**config.mk**
```make
export PLATFORM = asap7
export DESIGN_NAME = data_memory_ctrl
export DESIGN_NICKNAME = d
export VERILOG_FILES = /design/src/rtl/data_memory_ctrl.sv
export SDC_FILE = /design/constraint.sdc
export NUM_CORES = 1
export LEC_CHECK = 0
export BUFFER_PORTS_ARGS = -buffer_cell BUFx2_ASAP7_75t_R
export CAP_MARGIN = 20
export CORE_ASPECT_RATIO = 1.5
export CORE_MARGIN = 1.2
export CORE_UTILIZATION = 50
export CORNER = BC
export DETAILED_ROUTE_END_ITERATION = 16
export HOLD_SLACK_MARGIN = 8.0
export PLACE_DENSITY = 0.73
export SYNTH_ARGS = -nofsm -noshare
export SYNTH_HDL_FRONTEND = slang
export SYNTH_SLANG_ARGS = --single-unit
```
**constraint.sdc**
```tcl
# times in ps, capacitances in fF
create_clock -name clk -period 210 [get_ports clk]
set_clock_uncertainty 20 [all_clocks]
set_input_delay 31.5 -clock clk [delete_from_list [all_inputs] [get_ports clk]]
set_output_delay 31.5 -clock clk [all_outputs]
set_load 3 [all_outputs]
```
**src/rtl/data_memory_ctrl.sv**
```systemverilog
// data_memory_ctrl: request/response data memory for the RISC datapath.
//
// A parametrised word array with byte-lane write strobes and registered reads.
// Every accepted request gets exactly one single-cycle response, one cycle after
// it is accepted. Addresses whose bits above the word index are non-zero are
// rejected with rsp_err and leave the array untouched. With CLEAR_ON_RESET set,
// the block zeroes the whole array after reset (one word per cycle) before it
// accepts requests.
//
// Ports:
//   clk        system clock, rising edge
//   rst_n      synchronous active-low reset
//   req_valid  request present
//   req_ready  request can be accepted this cycle
//   req_write  1 = write, 0 = read
//   req_addr   word address
//   req_wdata  write data
//   req_wstrb  byte-lane enables (bit i covers bits 8i+7..8i)
//   rsp_valid  one-cycle response pulse
//   rsp_rdata  read data, 0 for writes, errors and idle cycles
//   rsp_err    address out of range, qualified by rsp_valid
//   busy       clear sweep in progress
module data_memory_ctrl #(
  parameter int unsigned DATA_W         = 16,
  parameter int unsigned ADDR_W         = 16,
  parameter int unsigned DEPTH          = 8,
  parameter bit          CLEAR_ON_RESET = 1'b1
) (
  input  logic                clk,
  input  logic                rst_n,
  input  logic                req_valid,
  output logic                req_ready,
  input  logic                req_write,
  input  logic [ADDR_W-1:0]   req_addr,
  input  logic [DATA_W-1:0]   req_wdata,
  input  logic [DATA_W/8-1:0] req_wstrb,
  output logic                rsp_valid,
  output logic [DATA_W-1:0]   rsp_rdata,
  output logic                rsp_err,
  output logic                busy
);

  localparam int unsigned IdxW     = $clog2(DEPTH);
  localparam int unsigned NumLanes = DATA_W / 8;
  localparam logic [IdxW-1:0] LastIdx = IdxW'(DEPTH - 1);

  typedef enum logic [0:0] {StClear, StIdle} state_e;

  state_e state_q, state_d;
  logic [IdxW-1:0] cnt_q, cnt_d;

  logic [DATA_W-1:0] mem_q [DEPTH];

  logic                rsp_valid_q, rsp_valid_d;
  logic [DATA_W-1:0]   rsp_rdata_q, rsp_rdata_d;
  logic                rsp_err_q, rsp_err_d;

  logic                accept;
  logic                in_range;
  logic [IdxW-1:0]     idx;

  logic                mem_we;
  logic [IdxW-1:0]     mem_idx;
  logic [NumLanes-1:0] mem_be;
  logic [DATA_W-1:0]   mem_wdata;

  assign idx       = req_addr[IdxW-1:0];
  // When DEPTH spans the full address space the shift leaves zero: always in range.
  assign in_range  = ((req_addr >> IdxW) == '0);
  // Nothing is accepted while reset is asserted, so an in-flight request gets no response.
  assign req_ready = (state_q == StIdle) && rst_n;
  assign accept    = req_valid && req_ready;
  assign busy      = (state_q == StClear);

  always_comb begin
    state_d   = state_q;
    cnt_d     = cnt_q;
    mem_we    = 1'b0;
    mem_idx   = idx;
    mem_be    = '0;
    mem_wdata = '0;
    unique case (state_q)
      StClear: begin
        mem_we  = 1'b1;
        mem_idx = cnt_q;
        mem_be  = '1;
        cnt_d   = cnt_q + IdxW'(1);
        if (cnt_q == LastIdx) begin
          state_d = StIdle;
        end
      end
      StIdle: begin
        if (accept && in_range && req_write) begin
          mem_we    = 1'b1;
          mem_be    = req_wstrb;
          mem_wdata = req_wdata;
        end
      end
      default: state_d = StIdle;
    endcase
    if (!rst_n) begin
      mem_we = 1'b0;
    end
  end

  always_comb begin
    rsp_valid_d = accept;
    rsp_err_d   = accept && !in_range;
    rsp_rdata_d = '0;
    if (accept && in_range && !req_write) begin
      rsp_rdata_d = mem_q[idx];
    end
  end

  always_ff @(posedge clk) begin
    if (!rst_n) begin
      state_q     <= CLEAR_ON_RESET ? StClear : StIdle;
      cnt_q       <= '0;
      rsp_valid_q <= 1'b0;
      rsp_rdata_q <= '0;
      rsp_err_q   <= 1'b0;
    end else begin
      state_q     <= state_d;
      cnt_q       <= cnt_d;
      rsp_valid_q <= rsp_valid_d;
      rsp_rdata_q <= rsp_rdata_d;
      rsp_err_q   <= rsp_err_d;
    end
  end

  // Array contents are deliberately not reset; clearing is done by the sweep.
  always_ff @(posedge clk) begin
    if (mem_we) begin
      for (int i = 0; i < NumLanes; i++) begin
        if (mem_be[i]) begin
          mem_q[mem_idx][8*i +: 8] <= mem_wdata[8*i +: 8];
        end
      end
    end
  end

  assign rsp_valid = rsp_valid_q;
  assign rsp_rdata = rsp_rdata_q;
  assign rsp_err   = rsp_err_q;

endmodule

```
==> results of run 1 <==
==> state kept, by name, summed over array words and instances, names as in the netlist <==
register	count
mem_q	128
rsp_rdata	16
cnt_q	3
rsp_err	1
rsp_valid	1
state_q	1
==> final cells by class <==
| type | instances | share of cell area (%) |
|---|---|---|
| repair buffers | 189 | 13.0 |
| well taps | 132 | 2.94 |
| multi-input cells | 534 | 42.1 |
| flip-flops and latches | 150 | 33.5 |
| clock inverters | 11 | 1.52 |
| inverters | 93 | 3.22 |
| clock buffers | 21 | 3.76 |
==> cell usage in the layout, fill, tap and decap left out, types with 4 or more instances in the layout <==
master / netlist / layout
AND2x2: 40 / 23
AND2x4: 0 / 17
AND3x1: 19 / 18
AO21x1: 39 / 30
AO21x2: 8 / 17
BUFx10: 0 / 16
BUFx2: 29 / 128
BUFx24: 0 / 4
BUFx3: 0 / 26
BUFx6f: 17 / 34
DFFHQNx1: 150 / 150
INVx1: 90 / 89
INVx5: 0 / 4
NAND2x1: 167 / 139
NAND2x2: 0 / 28
NOR2x1: 35 / 25
NOR2x2: 0 / 10
OA211x2: 68 / 68
OA21x2: 97 / 97
OR2x2: 4 / 4
OR3x1: 35 / 35
OR4x1: 4 / 4
==> timing repair <==
action	in CTS	in global routing
gates resized for setup	35	51
cloned	8	6
pin swaps	18	10
endpoints found under the hold margin	150	0
setup buffers	4	2
setup endpoints to repair	124	130
hold buffers	61	0
==> Yosys cell counts, types with 3 or more instances <==
cell type  number  area share [%]
AND3x1         19             1.5
OR2x2           4            0.32
BUFx6f         17             2.3
AND2x2         40             3.2
BUFx12f        16             3.9
OA21x2         97             9.2
NAND2x1       167              14
NOR2x1         35             2.8
BUFx2          29             2.0
INVx1          90             3.6
OR3x1          35             2.8
DFFHQNx1      150              41
AO21x2          8            0.76
AND4x1          3            0.28
AO21x1         39             3.2
OR4x1           4            0.38
OA211x2        68             7.4
==> metrics by stage <==
| step | cell area [um^2] | utilization [%] | std cells |
|---|---|---|---|
| 2_1_floorplan | 108 | - | 839 |
| 3_3_place_gp | 114 | 53.5 | 1017 |
| 3_5_place_dp | 114 | 53.5 | 1017 |
| 4_1_cts | 128 | 60.0 | 1122 |
| 5_1_grt | 131 | 61.5 | 1130 |
| 6_report | 131 | 61.5 | 1130 |
==> power by group through the flow <==
stage / combinational (uW) / clock [uW] / sequential [uW]
2_1_floorplan: 966 / 0 / 1970
3_3_place_gp: 1020 / 0 / 1990
3_5_place_dp: 1030 / 0 / 1990
4_1_cts: 1070 / 1210 / 1960
5_1_grt: 1180 / 1240 / 2010
6_report: 1130 / 1210 / 1990
==> routing by layer <==
metal  vias up  GRT usage (%)
M3         308           21.6
M4          37           2.31
M6           0              0
M5           0           1.77
M7           -              0
M1        3043              -
M2        4151           18.5
==> critical path: cells and delay by family, from the launching register on <==
family / cells / cell delay (ps)
and+or+nand+nor: 3 / 88
buffers and inverters: 1 / 18
AOI/OAI and AO/OA: 2 / 42
DFF: 1 / 46
==> path summary, 6_finish.rpt <==
check / start / endpoint / slack (ps) / cells past startpoint
worst max-delay path: state_q / mem_q[3][14] / -22 / 6
worst min-delay path: req_addr[2] / rsp_rdata[12] / 10 / 5
worst max register to register: state_q / mem_q[3][14] / -22 / 6
worst min register to register: mem_q[3][0] / mem_q[3][0] / 25 / 2
==> kinds of logic after synthesis <==
| kind of cell | Yosys count | synth area share (%) |
|---|---|---|
| simple gates | 312 | 25.5 |
| xor+xnor | 1 | 0.149 |
| buf+inv | 155 | 12.0 |
| compound gates | 221 | 21.7 |
| flops | 150 | 40.5 |
==> flow_summary.ini, run 1 <==
[route]
m3_wirelength_um = 1290
routed_wl_um = 2230
vias_per_cell = 6.67
drcViolationCount = 0
wirelength_m2_um = 762
vias = 7539
wl_m4_um = 141
ant_nets = 0
drt_iter0_markers = 131
routed.top_layer = M5
dr.pass1.iters = 4
wl_per_cell_um = 1.97

[pwr]
p_leak_uw = 0.0896
pwr-share-seq_pct = 46.0
power.internal_uw = 3130
power_switching_uw = 1200
clockPowerShare_pct = 27.9
power_density_nw_per_um2 = 33100
power.total_uw = 4330
comb_power_share_pct = 26.0
switching_share_pct = 27.7
peakVddDrop_v = 0.00985

[layout]
fillers = 1011
regArea_um2 = 43.7
multiInputGateArea_um2 = 55.0
n_antenna_cell = 0
fin_nets = 1023
syn_to_final_growth_pct = 21.1
drive_gt1_share_pct = 50.2

[placed_design]
place.gp.congestion = 0.520
numPortBuffers = 57
dp_slack_ps = -32.8
dpl.hpwl_um = 1400

[floorplanning]
fp.dieH_um = 20.4
die_area_um2 = 294
coreArea_um2 = 213
io_pins = 58
die_w_um = 14.4
rows = 66
start_util_pct = 50.7

[timing]
relSlewSlack_pct = 21.6
setup_ws_ps = -21.8
period_needed_ps = 232
rsz0062_at_grt = true
finalCritPeriodShare_pct = 110
whs_ps = 10.5
setup_tns_ps = -2122
fmax_mhz = 4310
setup_viol = 133
hold_viol = 0
slew_violations = 0
tightest_slew_ps = 251

[clock_tree]
numCtsBuffers = 17
insertion_delay_ps = 66
cts_tree = built
clk_pin_slew_ps = 14
clock_sinks = 150
clockBufferDepth = 2
cts-root-buf = BUFx4
htreeDepth = 4

[global_route]
grt-ovfl-total = 0
grt_pass1_vias = 7104
grt_pass1_wl_um = 3470
grtUsageTotal_pct = 9.22
grt_max_degree = 111

[outcome]
status = finished, violations left
failed_checks = setup timing

[yosys]
synthCells = 839
yosys.cell_types.count = 29
syn_area_per_cell_um2 = 0.129
synthFlopType = DFFHQNx1
yosysWarnings = 1
yosysSeqAreaShare_pct = 40.5
synth_fp_nets = 877
async_flop_share_pct = 0
ys_ff_latch = 150
mappedNetlistArea_um2 = 108

[job]
drv_cap = 0

[critical_path]
max_stage_delay_ps = 46
required_ps = 246
cp-end-kind = register
arrival_ps = 268
cp_max_fo = 8
crit_chain = OR3x2, OR5x2, AO21x2, BUFx6f, NAND2x2, OA21x2
startpoint_type = register
worst_path_max_delay_cell = DFFHQNx1
crit_type = reg2reg

[hold_path]
hp-class = in2reg
No activity file was read; power rests on OpenSTA's default activity.
==> run 2: changes to the inputs <==
PLACE_DENSITY = 0.7   (was 0.73)
SETUP_SLACK_MARGIN = 30.0   (was not set)
SLEW_MARGIN = 15   (was not set)
clock period = 230 ps   (was 210 ps; I/O delays follow)
==> run 2 against run 1 <==
Compared with the run above: the run still ends with setup timing unresolved; sequential power decreased by 8%; via count decreased by 0.92%; sequential cell count unchanged; global-route usage decreased by 0.29 points; register-to-register slack improved by 17 ps; largest cell class unchanged; highest routed layer unchanged.
==> flow_summary.ini, run 2 (synthesis gave the netlist of run 1 again) <==
[route]
vias = 7470
wl_per_cell_um = 1.98
ant_nets = 0
m3_wirelength_um = 1280
wl_m4_um = 121
drt_iter0_markers = 130
vias_per_cell = 6.62
routed_wl_um = 2240
wirelength_m2_um = 790
dr.pass1.iters = 4
drcViolationCount = 0

[clock_tree]
numCtsBuffers = 17
insertion_delay_ps = 63
clock_sinks = 150
htreeDepth = 4
clockBufferDepth = 2
cts_tree = built
cts-root-buf = BUFx4
clk_pin_slew_ps = 13

[floorplanning]
die_w_um = 14.4
start_util_pct = 50.7
coreArea_um2 = 213
fp.dieH_um = 20.4
io_pins = 58
die_area_um2 = 294
rows = 66

[global_route]
grtUsageTotal_pct = 8.93
grt_pass1_wl_um = 3350
grt_pass1_vias = 6984
grt_max_degree = 75
grt-ovfl-total = 0

[placed_design]
dp_slack_ps = -13.4
dpl.hpwl_um = 1470
numPortBuffers = 57
place.gp.congestion = 0.548

[layout]
final_cell_mix = 149 x DFFHQNx1, 126 x NAND2x1, 126 x BUFx2
final_core_util_pct = 61.2
n_antenna_cell = 0
top_register = mem_q
fin_nets = 1022
final_common_cell = DFFHQNx1
syn_to_final_growth_pct = 20.7
largest_reg_flops = 128
drive_gt1_share_pct = 50.9

[job]
drv_cap = 0

[critical_path]
crit_start = state_q
arrival_ps = 270
crit_end = mem_q[0][10]
reg2reg_slack_ps = -5
r2r_cells = 6
cp-end-kind = register
cp_max_fo = 8
r2r-start = state_q
startpoint_type = register
required_ps = 265
rr_endpoint = mem_q[0][10]
crit_type = reg2reg

[timing]
setup_viol = 24
hold_viol = 0
relSlewSlack_pct = 56.8
period_needed_ps = 235
finalCritPeriodShare_pct = 102
rsz0062_at_grt = true
slew_violations = 0
setup_ws_ps = -4.59
tightest_slew_ps = 138
fmax_mhz = 4260

[outcome]
status = finished, violations left
failed_checks = setup timing

[pwr]
peakVddDrop_v = 0.00914
p_leak_uw = 0.0905
power_density_nw_per_um2 = 30100

[hold_path]
hp-class = in2reg
run 2: per-stage QoR:
step / instances / area [um^2] / TNS, ps / hold WS [ps] / power (uW)
finish: 1129 / 130 / -44.8 / 13.1 / 3920
CTS: 1115 / 125 / 0 / 9.43 / 3840
floorplan: 839 / 108 / -395 / 23.8 / 2680
global route: 1129 / 130 / -277 / 11.8 / 4020
detailed placement: 1017 / 113 / -1136 / 24.7 / 2750
global placement: 1017 / 113 / -1133 / 24.9 / 2740
run 2: layout make-up:
cell class | instances | area (um^2)
sequential | 150 | 43.8
fill | 1089 | 82.5
clock buffer | 25 | 5.29
timing repair buffer | 187 | 16.8
clock inverter | 7 | 0.598
multi-input combinational | 535 | 55.7
tap | 132 | 3.85
inverter | 93 | 4.20
run 2: how the worst min path moves through the flow:
stage	startpoint	end	slack, ps	cells past startpoint
detailed placement	mem_q[0][8]	mem_q[0][8]	25	2
finish	req_addr[2]	rsp_rdata[5]	13	4
global placement	mem_q[0][9]	mem_q[0][9]	25	2
floorplan	mem_q[0][5]	mem_q[0][5]	24	2
CTS	rst_n	cnt_q[0]	9	5
global route	req_addr[2]	rsp_rdata[9]	12	4
run 2: repair_timing:
action | 4_1_cts | 5_1_grt
gates cloned | 4 | 10
hold endpoints to repair | 150 | 1
hold buffers | 58 | 1
setup buffers | 4 | 3
resized for setup | 21 | 81
pin swaps | 1 | 31
endpoints found under the setup margin | 145 | 145
run 2: layer usage:
metal | part of all wire (%) | GRT usage [%]
M2 | 35 | 17.4
M3 | 57 | 20.9
M4 | 5.4 | 2.36
M5 | 2.1 | 2.15
M6 | 0 | 0
M7 | 0 | 0
run 2: critical path, cell delays in order, from the launching register on:
cell and delay (ps):
DFFHQNx2 49, OR3x2 34, OR5x2 43, AO21x1 26, BUFx6f 21, NAND2x2 10
OA21x2 16
run 2: report_power, final:
group	switching, uW	total [uW]	internal (uW)	leakage (uW)
Combinational	360	1020	662	0.0625
Sequential	286	1830	1540	0.0226
Clock	408	1070	663	0.00551
Total	1050	3920	2860	0.0905
==> run 3: changes to the inputs <==
ABC_AREA = 1   (was not set)
PLACE_DENSITY = 0.69   (was 0.7)
==> run 3 against run 2 <==
Compared with the run above: synthesized area grew 30%; first-iteration DRC count up 8.5%; non-clock buffer count increased by 54; the flow still finishes with violations (setup timing); register-to-register slack about the same; sequential cell count stayed put; fmax about the same; largest power group unchanged; clock power up 10%; combinational power grew 29%; die area is 25% higher; sequential power fell by 13%; global-route usage increased by 1.6 points; largest cell class unchanged.
==> flow_summary.ini, run 3 <==
[critical_path]
crit_end = mem_q[3][9]
arrival_ps = 269
cp_max_fo = 17
r2r_cells = 10
startpoint_type = register
worst_path_max_delay_cell = DFFHQNx2
required_ps = 265
cp_common_cell = AOI21x1
r2r-start = state_q
rr_endpoint = mem_q[3][9]
cp-end-kind = register
crit_start = state_q
reg2reg_slack_ps = -4
crit_chain = INVx3, AND3x2, INVx1, NOR2x1, AOI21x1, NOR3x2, BUFx6f, BUFx12f, AOI21x1, NOR2x2
crit_type = reg2reg
max_stage_delay_ps = 48

[timing]
relSlewSlack_pct = 75.1
finalCritPeriodShare_pct = 102
rsz0062_at_grt = true
setup_ws_ps = -4.36
setup_tns_ps = -31.5
setup_viol = 16
period_needed_ps = 234
hold_viol = 0
fmax_mhz = 4270
tightest_slew_ps = 79.6
slew_violations = 0
whs_ps = 12.2

[layout]
drive_gt1_share_pct = 43.9
n_antenna_cell = 0
fillers = 1299
largest_reg_flops = 128
final_common_cell = AOI21x1
top_register = mem_q
multiInputGateArea_um2 = 88.8
final_cell_mix = 161 x AOI21x1, 157 x INVx1, 149 x DFFHQNx1
syn_to_final_growth_pct = 27.1
regArea_um2 = 43.8
final_area_um2 = 178
fin_nets = 1247

[yosys]
netlist.area_leader.share_pct = 31.2
synthFlopType = DFFHQNx1
synthCells = 1041
yosys.cell_types.count = 25
yosysSeqAreaShare_pct = 31.2
ys_ff_latch = 150
async_flop_share_pct = 0
yosysTopAreaCell = DFFHQNx1
yosysWarnings = 1
synth_area_leaders = DFFHQNx1 31%, NOR3x1 15%, AOI21x1 13%
synth_most_common_cell = AOI21x1
synth_fp_nets = 1079
mappedNetlistArea_um2 = 140
synthTopCellsByCount = 161 x AOI21x1, 157 x INVx1, 150 x DFFHQNx1
syn_area_per_cell_um2 = 0.134

[global_route]
grtUsageTotal_pct = 10.5
grt-ovfl-total = 0
grt_max_degree = 34
grt_pass1_vias = 8843
grt_pass1_wl_um = 4790

[placed_design]
place_area_um2 = 157
numPortBuffers = 57
place.gp.congestion = 0.547
dpl.hpwl_um = 2030

[route]
wirelength_m2_um = 1090
drt_iter0_markers = 141
m3_wirelength_um = 1770
vias = 9288
drcViolationCount = 0
routed_wl_um = 3130
vias_per_cell = 6.77
ant_nets = 0
wl_m4_um = 219
dr.pass1.iters = 4
wl_per_cell_um = 2.28

[floorplanning]
fp.dieH_um = 22.9
die_area_um2 = 368
io_pins = 58
rows = 75
start_util_pct = 50.8
coreArea_um2 = 276
die_w_um = 16.1

[clock_tree]
clockBufferDepth = 2
clk_pin_slew_ps = 15
clock_sinks = 150
cts_tree = built
cts-root-buf = BUFx4
htreeDepth = 4
numCtsBuffers = 17
insertion_delay_ps = 64

[outcome]
failed_checks = setup timing
status = finished, violations left

[pwr]
power_density_nw_per_um2 = 23100
p_leak_uw = 0.108
peakVddDrop_v = 0.00768

[hold_path]
hp-class = in2reg
hp-start = req_wdata[5]

[job]
drv_cap = 0
## run 3: timing repair
action	CTS	global route
setup buffers	7	10
pin swaps	3	3
hold buffers	49	3
resized for setup	62	36
endpoints found under the hold margin	148	17
gates cloned	8	4
endpoints found under the setup margin	130	130
## run 3: metrics by stage
| step | setup WS, ps | power (uW) | util [%] | std cells |
|---|---|---|---|---|
| after floorplan | -20.1 | 2770 | - | 1041 |
| after detailed placement | -22.6 | 2870 | 57.1 | 1259 |
| after global routing | -8.21 | 4210 | 64.6 | 1372 |
| after global placement | -23.1 | 2850 | 57.1 | 1259 |
| final | -4.36 | 4100 | 64.6 | 1372 |
| after CTS | 3.37 | 4090 | 63.0 | 1355 |
## run 3: worst min path at each step
stage,end,cells after the start
5_1_grt,mem_q[1][5],6
2_1_floorplan,mem_q[3][5],3
3_3_place_gp,mem_q[3][5],3
6_report,mem_q[7][5],6
3_5_place_dp,mem_q[3][5],3
4_1_cts,mem_q[7][5],6
## run 3: area by class of cell
type                       instances  share of cell area, %
clock inverter                     8                  0.443
timing repair buffer             241                   15.0
tap                              150                   2.46
clock buffer                      24                   3.20
multi-input combinational        631                   49.9
inverter                         168                   4.34
sequential                       150                   24.6
## run 3: logic make-up (layout without fill, tap and decap cells)
| family | after synthesis | after routing | synth area share, % |
|---|---|---|---|
| simple gates | 318 | 318 | 32.1 |
| flops | 150 | 150 | 31.2 |
| buf+inv | 260 | 441 | 13.5 |
| compound gates | 313 | 313 | 23.2 |
## run 3: report_power, final
part / leakage [uW] / internal (uW) / total (uW) / switching (uW)
combinational: 0.0783 / 600 / 1320 / 718
clock: 0.00620 / 736 / 1180 / 445
sequential: 0.0236 / 1460 / 1600 / 147
total: 0.108 / 2790 / 4100 / 1310
## run 3: routing by layer
| layer | part of all wire [%] | vias to the layer above | global-route usage [%] |
|---|---|---|---|
| M7 | 0 | - | 0 |
| M6 | 0 | 0 | 0 |
| M5 | 1.4 | 0 | 2.44 |
| M4 | 7.0 | 25 | 1.95 |
| M3 | 57 | 398 | 24.0 |
| M2 | 35 | 5279 | 22.0 |
| M1 | - | 3586 | - |
## run 3: critical path: cells and delay by family (launching register included)
kind	cells	cell delay (ps)
AO/OA/AOI/OAI	2	30
AND/OR/NAND/NOR	4	63
buffers and inverters	4	52
flip-flops	1	48
